--- config.mk ---
export PLATFORM = ihp-sg13g2
export DESIGN_NAME = async_fifo_rd_stream
export DESIGN_NICKNAME = d
export VERILOG_FILES = /design/src/rtl/async_fifo_pkg.sv /design/src/rtl/stream_obuf2.sv /design/src/rtl/async_fifo_rd_stream.sv
export SDC_FILE = /design/constraint.sdc
export NUM_CORES = 1
export LEC_CHECK = 0
export ABC_AREA = 1
export BUFFER_PORTS_ARGS = -buffer_cell sg13g2_buf_2
export CAP_MARGIN = 25
export CORE_MARGIN = 20
export CORE_UTILIZATION = 48
export CTS_BUF_LIST = sg13g2_buf_2
export CTS_CLUSTER_SIZE = 5
export DETAILED_ROUTE_END_ITERATION = 7
export GPL_ROUTABILITY_DRIVEN = 0
export PLACE_DENSITY = 0.73
export SLEW_MARGIN = 40
export SYNTH_ARGS = -nofsm -noshare
export SYNTH_HDL_FRONTEND = slang
export SYNTH_SLANG_ARGS = --single-unit
--- constraint.sdc ---
create_clock -name rd_clk -period 2.1 [get_ports rd_clk]
set_input_delay 0 -clock rd_clk [delete_from_list [all_inputs] [get_ports rd_clk]]
set_output_delay 0 -clock rd_clk [all_outputs]
set_load 0.1 [all_outputs]
--- src/rtl/async_fifo_pkg.sv ---
// Shared definitions for the async_fifo family: occupancy encoding, default
// widths and small sizing helpers.
package async_fifo_pkg;

  localparam int unsigned DEF_DATA_WIDTH = 4;
  localparam int unsigned DEF_FIFO_DEPTH = 16;
  localparam int unsigned ADDR_WIDTH     = $clog2(DEF_FIFO_DEPTH);

  typedef enum logic [1:0] {
    OCC_EMPTY = 2'd0,
    OCC_ONE   = 2'd1,
    OCC_TWO   = 2'd2
  } occ_e;

  // Counter width for a modulo-n counter; never narrower than one bit.
  function automatic int unsigned cnt_bits(input int unsigned n);
    return (n > 1) ? $clog2(n) : 1;
  endfunction

endpackage

--- src/rtl/stream_obuf2.sv ---
// Two-entry valid/ready output buffer. Head register drives the output
// directly, so out_data is stable while out_vld waits for out_rdy.
module stream_obuf2
  import async_fifo_pkg::*;
#(
  parameter int unsigned DATA_WIDTH = DEF_DATA_WIDTH
) (
  input  logic                  clk,
  input  logic                  rst_n,
  input  logic                  in_vld,
  input  logic [DATA_WIDTH-1:0] in_data,
  output logic                  out_vld,
  output logic [DATA_WIDTH-1:0] out_data,
  input  logic                  out_rdy,
  output occ_e                  occ
);

  logic [DATA_WIDTH-1:0] head;
  logic [DATA_WIDTH-1:0] tail;
  logic                  pop;

  assign out_vld  = (occ != OCC_EMPTY);
  assign out_data = head;
  assign pop      = out_vld && out_rdy;

  always_ff @(posedge clk) begin
    if (!rst_n) begin
      occ  <= OCC_EMPTY;
      head <= '0;
      tail <= '0;
    end else begin
      case (occ)
        OCC_EMPTY: begin
          if (in_vld) begin
            head <= in_data;
            occ  <= OCC_ONE;
          end
        end
        OCC_ONE: begin
          case ({in_vld, pop})
            2'b10: begin
              tail <= in_data;
              occ  <= OCC_TWO;
            end
            2'b01: occ  <= OCC_EMPTY;
            2'b11: head <= in_data;
            default: ;
          endcase
        end
        OCC_TWO: begin
          if (pop) begin
            head <= tail;
            if (in_vld) tail <= in_data;
            else        occ  <= OCC_ONE;
          end
        end
        default: occ <= OCC_EMPTY;
      endcase
    end
  end

  // The issue logic upstream must never deliver a word into a full buffer.
  a_no_overflow: assert property (@(posedge clk) disable iff (!rst_n)
    !(in_vld && (occ == OCC_TWO) && !pop));

endmodule

--- src/rtl/async_fifo_rd_stream.sv ---
// Read-side drain for async_fifo: pops the FIFO, absorbs the registered read
// latency and presents a valid/ready stream with burst marking and a word count.
module async_fifo_rd_stream
  import async_fifo_pkg::*;
#(
  parameter int unsigned DATA_WIDTH = DEF_DATA_WIDTH,
  parameter int unsigned BURST_LEN  = 4,
  parameter int unsigned CNT_WIDTH  = 16
) (
  input  logic                  rd_clk,
  input  logic                  rd_rst_n,
  output logic                  fifo_rd_en,
  input  logic [DATA_WIDTH-1:0] fifo_rd_data,
  input  logic                  fifo_empty,
  output logic                  m_valid,
  output logic [DATA_WIDTH-1:0] m_data,
  output logic                  m_last,
  input  logic                  m_ready,
  output logic [CNT_WIDTH-1:0]  rd_cnt
);

  localparam int unsigned      BW        = cnt_bits(BURST_LEN);
  localparam logic [BW-1:0]    BCNT_LAST = BW'(BURST_LEN - 1);

  occ_e          occ;
  logic          inflight;
  logic          xfer;
  logic [BW-1:0] bcnt;
  logic [2:0]    fill;

  assign xfer = m_valid && m_ready;

  // Slots already committed once this cycle's transfer leaves; an in-flight
  // word counts as occupied so the buffer can never be overrun.
  assign fill       = {1'b0, occ} + {2'b00, inflight} - {2'b00, xfer};
  assign fifo_rd_en = rd_rst_n && !fifo_empty && (fill < 3'd2);
  assign m_last     = m_valid && (bcnt == BCNT_LAST);

  always_ff @(posedge rd_clk) begin
    if (!rd_rst_n) begin
      inflight <= 1'b0;
      bcnt     <= '0;
      rd_cnt   <= '0;
    end else begin
      inflight <= fifo_rd_en;
      if (xfer) begin
        rd_cnt <= rd_cnt + CNT_WIDTH'(1);
        bcnt   <= (bcnt == BCNT_LAST) ? '0 : bcnt + BW'(1);
      end
    end
  end

  stream_obuf2 #(
    .DATA_WIDTH (DATA_WIDTH)
  ) u_obuf (
    .clk      (rd_clk),
    .rst_n    (rd_rst_n),
    .in_vld   (inflight),
    .in_data  (fifo_rd_data),
    .out_vld  (m_valid),
    .out_data (m_data),
    .out_rdy  (m_ready),
    .occ      (occ)
  );

endmodule

== Word-level counts from Yosys, hierarchy flattened ==
Index checks and enable logic that the tools add are counted.
Word-level totals
  flip-flop bits (word level): 29
  input bits: 8
  output and inout port bits: 23
Cells by class
  add/subtract/negate cells: 4
  magnitude comparators: 1
  eq/ne operators: 13
  muxes and demuxes: 13
  reduce and logical (&&, ||, !) cells: 12
Operators with widths (number)
  two-way mux 4 bit: 5
  adder 16 x 1 -> 16 bit (second input constant): 1
  one-hot mux 4 bit (3 select lines): 1
  AND reduction 4 bit: 3
  equality test 2 bit (second input constant): 4
  two-way mux 2 bit: 4
  != test 2 bit (second input constant): 4
  one-hot mux 4 bit (2 select lines): 1
  one-hot mux 2 bit (3 select lines): 1
  equality test 2 x 1 -> 1 bit (second input constant): 2
  logical AND 1 bit: 4
  != test 2 x 1 -> 1 bit (second input constant): 2
  one-hot mux 2 bit (2 select lines): 1
  nonzero test 2 bit: 2
  adder 2 x 1 -> 3 bit: 1
  < comparator 3 x 2 -> 1 bit (second input constant): 1
  != test 3 x 2 -> 1 bit (second input constant): 1
  nonzero test 3 bit: 1
  subtractor 3 x 1 -> 3 bit: 1
  adder 2 x 1 -> 2 bit (second input constant): 1
  zero test 2 bit: 1
  zero test 1 bit: 1

== Longest topological paths before layout ==
Gate-level depths: netlist (run 1).
  word-level depth: 5
  gate-level depth with buffers: 10
  mapped depth without buffers: 10

== Modules after synthesis ==
From an unflattened synthesis (run 1), not the netlist that was laid out.
Unflattened totals
  cell total of the unflattened synthesis: 195
  area, all modules: 2765.1 µm²
Modules (own cells, without submodules)
  async_fifo_rd_stream: instances 1, cells each 100, area each 1625.7 µm²
  stream_obuf2: instances 1, cells each 95, area each 1139.4 µm²

== Least setup slack after synthesis (run 1) ==
Ideal clock, no wire load.
  kind: register to register
  start: reg rd_cnt[1]
  end: reg rd_cnt[15]
  library setup time: 0.120 ns
  arrival: 1.591 ns
  required time: 1.980 ns
  path slack: 0.390 ns
  stages on the path, launching flop included: 10
  buffers on the path: 0
  period minus slack after synthesis: 1.710 ns
  cells stage by stage: dfrbpq_1 > nand2_1 > nor2b_1 > nand4_1 > nor3_2 > nand4_1 > nor3_2 > nand3_1 > nand2b_2 > nor2b_2
On the way
  longest elaborated chain between the ends: 1
Ends and longest elaborated chain
  start: declaration: line async_fifo_rd_stream.sv:19  | output logic [CNT_WIDTH-1:0] rd_cnt
  start signal: assignment: line async_fifo_rd_stream.sv:47  | rd_cnt <= rd_cnt + CNT_WIDTH'(1);
  adder 16 x 1 -> 16 bit: line async_fifo_rd_stream.sv:47
No other way between the ends.
A chain may end at the register's enable or synchronous reset.

== Worst setup path after layout (run 1) ==
  start: reg u_obuf.occ[0]
  end: reg rd_cnt[15]
On the way
  longest elaborated chain between the ends: 2
Ends and longest elaborated chain
  start: declaration: line stream_obuf2.sv:15  | output occ_e occ
  start signal: assignment: line stream_obuf2.sv:28  | occ <= OCC_EMPTY;
  start signal: assignment: line stream_obuf2.sv:36  | occ <= OCC_ONE;
  start signal: assignment: line stream_obuf2.sv:43  | occ <= OCC_TWO;
  nonzero test 2 bit: line stream_obuf2.sv:22  | assign out_vld = (occ != OCC_EMPTY);
  logical AND 1 bit: line async_fifo_rd_stream.sv:31  | assign xfer = m_valid && m_ready;
No other way between the ends.

==> summary.txt, run 1 <==
Status: completed
Die H: 112 um
Via-to-Cell Ratio: 5.03
Cell area after synthesis: 0.00251 sq mm
CP arrival: 1.78 ns
Worst Hold Depth: 4
Root buf cell: buf_2
Die X: 112 um
CTS Buf Count: 9
Vias in the first global route: 1230
Yosys reg bits: 29
Crit-path cells: nor2_2, nor2_2, nand4_1, nor3_2, nand4_1, nor3_2, nand3_1, nand2b_2, nor2b_2
Worst Path Max Fanout: 7
Initial core utilization: 51.2%
DRC errors left: 0
WL final: 4420 um
Metal4 routed WL: 134 um
# resized after CTS: 0
Flop-to-flop setup slack: 0.43 ns
FF-to-FF path depth: 9
Reg clk slew, reported paths: 0.05 ns
Minimum clock period: 1.67 ns
Hold Crit Start: m_ready
Final Non-Filler Cells: 241
FMAX: 0.599 GHz
Hpwl dp: 3400 um
# rows: 18
Fin. Hold Viols: 0
Crit path kind: register to register
RSZ-0062 raised after global routing: no
Worst slew margin: 91.3%
Pins over their fanout limit: 0
PwrDens: 340 mW/mm^2
Worst setup EP type: register
Largest net degree at the start of global routing: 9
Cells after synthesis: 164
Clock tree sinks: 29
Crit-path slowest cell: dfrbpq_1
Peak VDD IR: 2.90 mV
Clk buf depth: 2
Share of cells above drive strength 1: 19.1%
Core area: 0.00490 sq mm
Post-cts hold buffer count: 6
Max stage delay on crit path: 0.25 ns
Clk Latency, worst-skew pair: 0.23 ns
Synth unique cells: 21
Reg2reg start: u_obuf.occ[0]$_SDFFE_PN0P_
Final count of pins violating max slew: 0
Critical Path RT: 2.21 ns
Global-route usage over all layers: 5.24%
Layout area overhead: 27.0%
I/O pin total: 31
Hold WC Path Type: input pin to register
Initial antenna violation count: 0
Clk_skew: 0.00570 ns
H-tree level count: 3
TritonCTS clock tree: done
R2r endpoint: rd_cnt[15]$_SDFFE_PN0P_
DR WL/cell: 18.3 um
Post-DRT Antenna Nets: 0
Fin nets: 248
Postcts setup bufs: 0
Worst Tran Pin Value: 0.218 ns
Metal3 routed WL: 1910 um
Buffers on Ports: 30
First-pass GRT wire length: 7110 um
Synth Warn #: 1
Routed vias: 1212
Die area: 0.0126 sq mm
Drt initial violations: 81
Placed insts: 223
Tap cells: 0
Reported max-cap violation count: 0
Drt first pass iters: 4
Ratio of final minimum period to clock period: 79.5%
Register area share after synthesis: 56.6%
Setup TNS: 0 ns
Metal2 Routed Length: 2360 um
WHS Endpoint: u_obuf.occ[1]$_SDFFE_PN0P_
Final setup viols: 0
Lkg Pwr: 0.118 uW
Number of diodes: 0
Synth Area per Inst: 15.3 sq um
GRT Residual Overflow: 0
CP delay by family, top: simple AND/OR/NAND/NOR gates
WP buf/inv: 0
Worst Setup Start Kind: register
routing by layer:
| layer | track usage [%] | vias up | share of wire (%) |
|---|---|---|---|
| Metal1 | - | 676 | - |
| Metal2 | 13.6 | 502 | 53 |
| Metal4 | 0.272 | 2 | 3.0 |
| Metal5 | 0 | - | 0.18 |
| Metal3 | 7.91 | 32 | 43 |
logic make-up after synthesis:
| group | after synthesis | synth area share, % |
|---|---|---|
| other cells | 1 | 0.289 |
| simple gates | 75 | 25.8 |
| flops | 29 | 56.6 |
| buf+inv | 30 | 6.72 |
| compound gates | 29 | 10.6 |
worst max-delay path by stage:
stage / depth (start not counted) / endpoint / slack [ns] / start
2_1_floorplan: 9 / rd_cnt[15]$_SDFFE_PN0P_ / 0.39 / rd_cnt[1]$_SDFFE_PN0P_
3_3_place_gp: 9 / rd_cnt[15]$_SDFFE_PN0P_ / 0.58 / u_obuf.occ[0]$_SDFFE_PN0P_
3_5_place_dp: 9 / rd_cnt[15]$_SDFFE_PN0P_ / 0.46 / u_obuf.occ[0]$_SDFFE_PN0P_
4_1_cts: 9 / rd_cnt[15]$_SDFFE_PN0P_ / 0.44 / u_obuf.occ[0]$_SDFFE_PN0P_
5_1_grt: 9 / rd_cnt[15]$_SDFFE_PN0P_ / 0.20 / u_obuf.occ[0]$_SDFFE_PN0P_
6_report: 9 / rd_cnt[15]$_SDFFE_PN0P_ / 0.43 / u_obuf.occ[0]$_SDFFE_PN0P_
report_power, final:
part / internal, uW / switching [uW]
logic: 26.8 / 74.9
clock network: 87.9 / 124
registers: 762 / 5.84
cell usage in the layout, fill, tap and decap left out:
master and n:
nor3_1 17, buf_2 39, tiehi 29, nand2b_1 1, inv_2 1, nand3_1 3, nor4_1 2, nor2b_1 3
nor2_1 24, inv_1 30, nor2_2 2, o21ai_1 11, a21oi_1 17, dlygate4sd3_1 6, nand2b_2 1, nand4_1 3
and2_1 2, nor2b_2 1, buf_1 3, dfrbpq_1 29, nand2_1 14, nor3_2 2, a22oi_1 1
Yosys cell counts, drive strengths merged:
| cell type | number | share of area, % |
|---|---|---|
| nand3 | 3 | 1.1 |
| nand2b | 2 | 0.94 |
| inv | 28 | 6.1 |
| o21ai | 11 | 4.0 |
| and2 | 2 | 0.72 |
| nor2 | 26 | 7.8 |
| tiehi | 1 | 0.29 |
| a21oi | 17 | 6.1 |
| a22oi | 1 | 0.43 |
| nand4 | 3 | 1.3 |
| nor3 | 19 | 7.4 |
| nor2b | 4 | 1.6 |
| buf | 2 | 0.58 |
| nand2 | 14 | 4.0 |
| dfrbpq | 29 | 57 |
| nor4 | 2 | 0.87 |
metrics by stage:
step	total power [uW]	hold WS, ns	util, %	area, sq um	worst slack [ns]
2_1_floorplan	849	0.0614	-	2710	0.390
3_3_place_gp	870	0.139	61.1	2990	0.576
3_5_place_dp	873	0.144	61.1	2990	0.462
4_1_cts	1090	0.0368	65.1	3190	0.441
5_1_grt	1120	0.0361	65.1	3190	0.202
6_report	1080	0.0549	65.1	3190	0.430
worst register-to-register path: cells and delay by family (launching register included):
kind,cells,stage delay (ns)
simple gates,9,1.31
flops,1,0.25
area by class of cell:
| class | instances | area [sq um] |
|---|---|---|
| clock buffers | 9 | 81.6 |
| clock inverters | 3 | 16.3 |
| fillers | 269 | 1710 |
| inverters | 28 | 154 |
| multi-input cells | 104 | 913 |
| flip-flops and latches | 29 | 1420 |
| tie cells | 29 | 210 |
| repair buffers | 39 | 392 |
sequential cells by signal, summed over array words and instances (netlist names):
name             flops
bcnt                 2
u_obuf.tail          4
inflight             1
u_obuf.out_data      4
u_obuf.occ           2
rd_cnt              16
(Power assumes the default switching activity.)
==> run 2, diff against run 1 <==
Clock period 2.1 ns to 1.65 ns, I/O delays scaled along.
==> summary.txt, run 2 (synthesis gave the netlist of run 1 again) <==
Clk buf depth: 2 (unchanged)
Most common cell after layout, fill and taps aside: buf_2
Reg2reg start: u_obuf.occ[0]$_SDFFE_PN0P_
Worst Tran Pin Value: 0.219 ns (+0.00116 ns)
Pins over their fanout limit: 0 (unchanged)
Reg clk slew, reported paths: 0.06 ns (about the same)
Vias in the first global route: 1267 (+3.0%)
Crit-path slowest cell: dfrbpq_1
Largest net degree at the start of global routing: 9 (unchanged)
H-tree level count: 3 (unchanged)
Layout area overhead: 30.6%
DR WL/cell: 17.6 um (-4.2%)
Worst slew margin: 91.3% (about the same)
Hold WC Path Type: input pin to register
Clk_skew: 0.0118 ns (+0.00610 ns)
TritonCTS clock tree: done
Commonest non-fill, non-tap cells in the layout: buf_2, inv_1, tiehi, dfrbpq_1, nor2_1
Metal2 Routed Length: 2460 um (+4.0%)
RSZ-0062 raised after global routing: no
Multi-input logic area: 924 sq um (+1.2%)
Peak VDD IR: 5.15 mV (+78%)
Routed vias: 1233 (+1.7%)
Max reg flops: 16 (unchanged)
Initial core utilization: 51.2% (unchanged)
Critical Path RT: 1.76 ns (-0.45 ns)
WHS Endpoint: u_obuf.occ[1]$_SDFFE_PN0P_
WL final: 4390 um (-0.63%)
Worst Setup Start Kind: register
CP arrival: 1.62 ns (-0.16 ns)
Fillers: 248 (-7.8%)
Tap cells: 0 (unchanged)
Core area: 0.00490 sq mm (unchanged)
Share of cells above drive strength 1: 21.6% (+2.5 points)
CP delay by family, top: simple AND/OR/NAND/NOR gates
Worst Path Max Fanout: 6 (-1)
Clk Latency, worst-skew pair: 0.23 ns (about the same)
Post-DRT Antenna Nets: 0 (unchanged)
Status: completed
Fin. Hold Viols: 0 (unchanged)
Flop-to-flop setup slack: 0.14 ns (-0.29 ns)
Final instance area: 0.00328 sq mm (+2.8%)
# rows: 18 (unchanged)
Number of diodes: 0 (unchanged)
R2r endpoint: rd_cnt[15]$_SDFFE_PN0P_
Setup TNS: 0 ns (unchanged)
Drt first pass iters: 4 (unchanged)
Minimum clock period: 1.51 ns (-0.163 ns)
Crit-path cells: nor2_2, nor2_2, nand4_1, nor3_2, nand4_1, nor3_2, nand3_1, nand2b_2, nor2b_2
Lkg Pwr: 0.117 uW (-0.66%)
Metal4 routed WL: 102 um (-24%)
Die area: 0.0126 sq mm (unchanged)
Biggest register: rd_cnt
Worst Hold Depth: 4 (unchanged)
Ratio of final minimum period to clock period: 91.3% (+12 points)
Initial antenna violation count: 0 (unchanged)
Global-route usage over all layers: 5.14% (-0.10 points)
Die X: 112 um (unchanged)
Final setup viols: 0 (unchanged)
WP buf/inv: 0 (unchanged)
Fin nets: 253 (+2.0%)
Via-to-Cell Ratio: 4.93 (-1.9%)
First-pass GRT wire length: 7060 um (-0.70%)
Root buf cell: buf_2
FMAX: 0.664 GHz (+11%)
Max stage delay on crit path: 0.25 ns (about the same)
Sequential cell area: 0.00143 sq mm (+0.38%)
Drt initial violations: 50 (-38%)
I/O pin total: 31 (unchanged)
Crit path kind: register to register
Metal3 routed WL: 1830 um (-4.3%)
GRT Residual Overflow: 0 (unchanged)
Clock tree sinks: 29 (unchanged)
Final count of pins violating max slew: 0 (unchanged)
FF-to-FF path depth: 9 (unchanged)
Die H: 112 um (unchanged)
Hold Crit Start: m_ready
DRC errors left: 0 (unchanged)
PwrDens: 438 mW/mm^2 (+29%)
CTS Buf Count: 9 (unchanged)
Reported max-cap violation count: 0 (unchanged)
Worst setup EP type: register
Buffers on Ports: 30 (unchanged)
Area of placed instances: 0.00302 sq mm (+0.79%)
Hpwl dp: 3410 um (about the same)
==> run 2: how the worst max path moves through the flow <==
stage	start	endpoint	cells after the start
6_report	u_obuf.occ[0]$_SDFFE_PN0P_	rd_cnt[15]$_SDFFE_PN0P_	9
5_1_grt	u_obuf.occ[0]$_SDFFE_PN0P_	rd_cnt[15]$_SDFFE_PN0P_	9
4_1_cts	u_obuf.occ[0]$_SDFFE_PN0P_	rd_cnt[15]$_SDFFE_PN0P_	9
3_5_place_dp	u_obuf.occ[0]$_SDFFE_PN0P_	rd_cnt[15]$_SDFFE_PN0P_	9
3_3_place_gp	u_obuf.occ[0]$_SDFFE_PN0P_	rd_cnt[15]$_SDFFE_PN0P_	9
2_1_floorplan	rd_cnt[3]$_SDFFE_PN0P_	rd_cnt[15]$_SDFFE_PN0P_	7
==> run 2: worst register-to-register path, delay by kind of cell, from the launching register on <==
kind / cells / stage delay [ns]
simple gates: 9 / 1.13
flops: 1 / 0.25
==> run 2: final cells by class <==
cell class	count	area share [%]
flip-flops and latches	29	43.5
multi-input cells	104	28.2
repair buffers	44	13.1
tie cells	29	6.42
inverters	28	4.71
clock buffers	13	3.60
clock inverters	3	0.498
==> run 2: metal layers <==
metal,global-route usage (%),vias to the layer above,share of wire [%]
Metal4,0,0,2.3
Metal2,13.4,523,56
Metal1,-,692,-
Metal5,0,-,0
Metal3,7.91,18,42
==> run 2: through the flow <==
stage | util (%) | std cells | power [uW] | hold slack (ns) | worst slack (ns)
2_1_floorplan | - | 192 | 1080 | 0.0614 | 0.0475
3_3_place_gp | 61.6 | 224 | 1110 | 0.144 | 0.206
3_5_place_dp | 61.6 | 224 | 1110 | 0.154 | 0.149
4_1_cts | 66.3 | 246 | 1450 | 0.0420 | 0.118
5_1_grt | 66.9 | 250 | 1490 | 0.0482 | 0.00474
6_report | 66.9 | 250 | 1430 | 0.0551 | 0.143
==> run 2: power by group <==
| group | switching [uW] | internal [uW] |
|---|---|---|
| Clock | 168 | 158 |
| Combinational | 95.1 | 35.0 |
| Sequential | 7.69 | 970 |
==> run 2: timing repair <==
action	CTS	global route
hold endpoints to repair	10	0
endpoints found under the setup margin	0	2
resized for setup	0	0
hold buffers	6	0
setup buffers	0	4
==> run 3, diff against run 2 <==
Settings changed: GPL_TIMING_DRIVEN set to 0.
==> summary.txt, run 3 (synthesis gave the netlist of run 1 again) <==
Setup TNS: 0 ns (unchanged)
Vias in the first global route: 1379 (+8.8%)
Global-route usage over all layers: 5.96% (+0.82 points)
Flop-to-flop setup slack: 0.15 ns (about the same)
Core area: 0.00490 sq mm (unchanged)
# rows: 18 (unchanged)
Post-place setup slack: -0.0683 ns (-0.217 ns)
Pins over their fanout limit: 0 (unchanged)
Most common cell after layout, fill and taps aside: buf_2
Hold WC Path Type: input pin to register
Largest net degree at the start of global routing: 9 (unchanged)
Tap cells: 0 (unchanged)
Routed vias: 1350 (+9.5%)
Crit-path cells: nor2_2, nor2_2, nand4_1, buf_1, buf_1, buf_1, buf_1, buf_1, buf_1, buf_1, buf_1, buf_1, buf_1, nor2_1, nor2_1, nor3_1
Clk buf depth: 2 (unchanged)
Total power: 1440 uW (+0.29%)
Worst Setup Start Kind: register
FMAX: 0.668 GHz (+0.72%)
Drt initial violations: 58 (+16%)
Final setup viols: 0 (unchanged)
DR WL/cell: 18.8 um (+7.2%)
DRC errors left: 0 (unchanged)
Commonest non-fill, non-tap cells in the layout: buf_2, inv_1, tiehi, buf_1
Biggest register: rd_cnt
Buffers on Ports: 30 (unchanged)
Post-DRT Antenna Nets: 0 (unchanged)
Final count of pins violating max slew: 0 (unchanged)
Critical Path RT: 1.76 ns (about the same)
Reported max-cap violation count: 0 (unchanged)
Number of diodes: 0 (unchanged)
Fillers: 243 (-2.0%)
Hold slack: 0.0337 ns (-0.0214 ns)
GRT Residual Overflow: 0 (unchanged)
Initial core utilization: 51.2% (unchanged)
Minimum clock period: 1.50 ns (-0.0108 ns)
Core Util, Final: 69.7% (+2.8 points)
Root buf cell: buf_2
CTS Buf Count: 9 (unchanged)
PwrDens: 421 mW/mm^2 (-3.8%)
Clk_skew: 0.00970 ns (-0.00210 ns)
RSZ-0062 raised after global routing: no
Clock tree sinks: 29 (unchanged)
Via-to-Cell Ratio: 5.06 (+2.5%)
Worst Path Max Fanout: 3 (-3)
Metal4 routed WL: 182 um (+78%)
Clk Latency, worst-skew pair: 0.24 ns (about the same)
Lkg Pwr: 0.109 uW (-6.9%)
Crit path kind: register to register
Max reg flops: 16 (unchanged)
Ratio of final minimum period to clock period: 90.7% (-0.65 points)
First-pass GRT wire length: 7970 um (+13%)
Reg clk slew, reported paths: 0.06 ns (about the same)
Worst setup EP type: register
Die H: 112 um (unchanged)
Fin. Hold Viols: 0 (unchanged)
Share of cells above drive strength 1: 21.0% (-0.63 points)
WL final: 5030 um (+14%)
Die X: 112 um (unchanged)
Metal2 Routed Length: 2900 um (+18%)
Final WS setup: 0.154 ns (+0.0108 ns)
CP arrival: 1.61 ns (about the same)
Crit-path slowest cell: dfrbpq_2
TritonCTS clock tree: done
Die area: 0.0126 sq mm (unchanged)
Metal3 routed WL: 1950 um (+6.2%)
Initial antenna violation count: 0 (unchanged)
H-tree level count: 3 (unchanged)
I/O pin total: 31 (unchanged)
Hpwl dp: 3660 um (+7.4%)
Worst Tran Pin Value: 0.217 ns (-0.00225 ns)
Drt first pass iters: 4 (unchanged)
Status: completed
Most frequent CP cell: buf_1
Worst slew margin: 91.4% (about the same)
Peak VDD IR: 4.88 mV (-5.1%)
Max stage delay on crit path: 0.21 ns (-0.04 ns)
Highest Signal Layer: Metal4
Fin nets: 271 (+7.1%)
Layout area overhead: 36.1%
## run 3: critical path, delay by kind of cell (launching register included)
kind | cells | cell delay (ns)
AND/OR/NAND/NOR | 6 | 0.50
flip-flops | 1 | 0.21
buffers and inverters | 10 | 0.66
## run 3: path summary, 6_finish.rpt
kind	end	cells after the start	start
max	rd_cnt[6]$_SDFFE_PN0P_	16	u_obuf.occ[0]$_SDFFE_PN0P_
max reg2reg	rd_cnt[6]$_SDFFE_PN0P_	16	u_obuf.occ[0]$_SDFFE_PN0P_
min	u_obuf.occ[1]$_SDFFE_PN0P_	4	m_ready
min reg2reg	u_obuf.out_data[1]$_SDFFE_PN0P_	2	u_obuf.out_data[1]$_SDFFE_PN0P_
## run 3: layout make-up
class,count,area (sq um),share of cell area [%]
clock buffer,12,109,3.19
inverter,28,154,4.52
tie,29,210,6.16
buffer,2,14.5,0.425
multi-input combinational,104,927,27.2
timing repair buffer,60,553,16.2
clock inverter,3,16.3,0.478
sequential,29,1430,41.9
## run 3: repair_timing
action / CTS / global route
resized for setup: 0 / 3
hold buffers: 7 / 0
pin swaps: 5 / 2
endpoints found under the hold margin: 10 / 0
endpoints found under the setup margin: 3 / 8
cloned: 0 / 0
setup buffers: 17 / 3
## run 3: metal layers
layer	track usage, %	vias up
Metal1	-	728
Metal2	16.7	582
Metal3	8.31	40
Metal4	0	0
Metal5	0	-
## run 3: stage by stage
step	cells	instance area, sq um
global placement	222	3000
floorplan	192	2730
global route	267	3410
detailed placement	225	3020
finish	267	3410
CTS	264	3390
## run 3: report_power, final
part           internal, uW  total [uW]  switching (uW)
Combinational          40.0         141             101
Clock                   146         320             173
Sequential              971         978            6.54
Total                  1160        1440             281
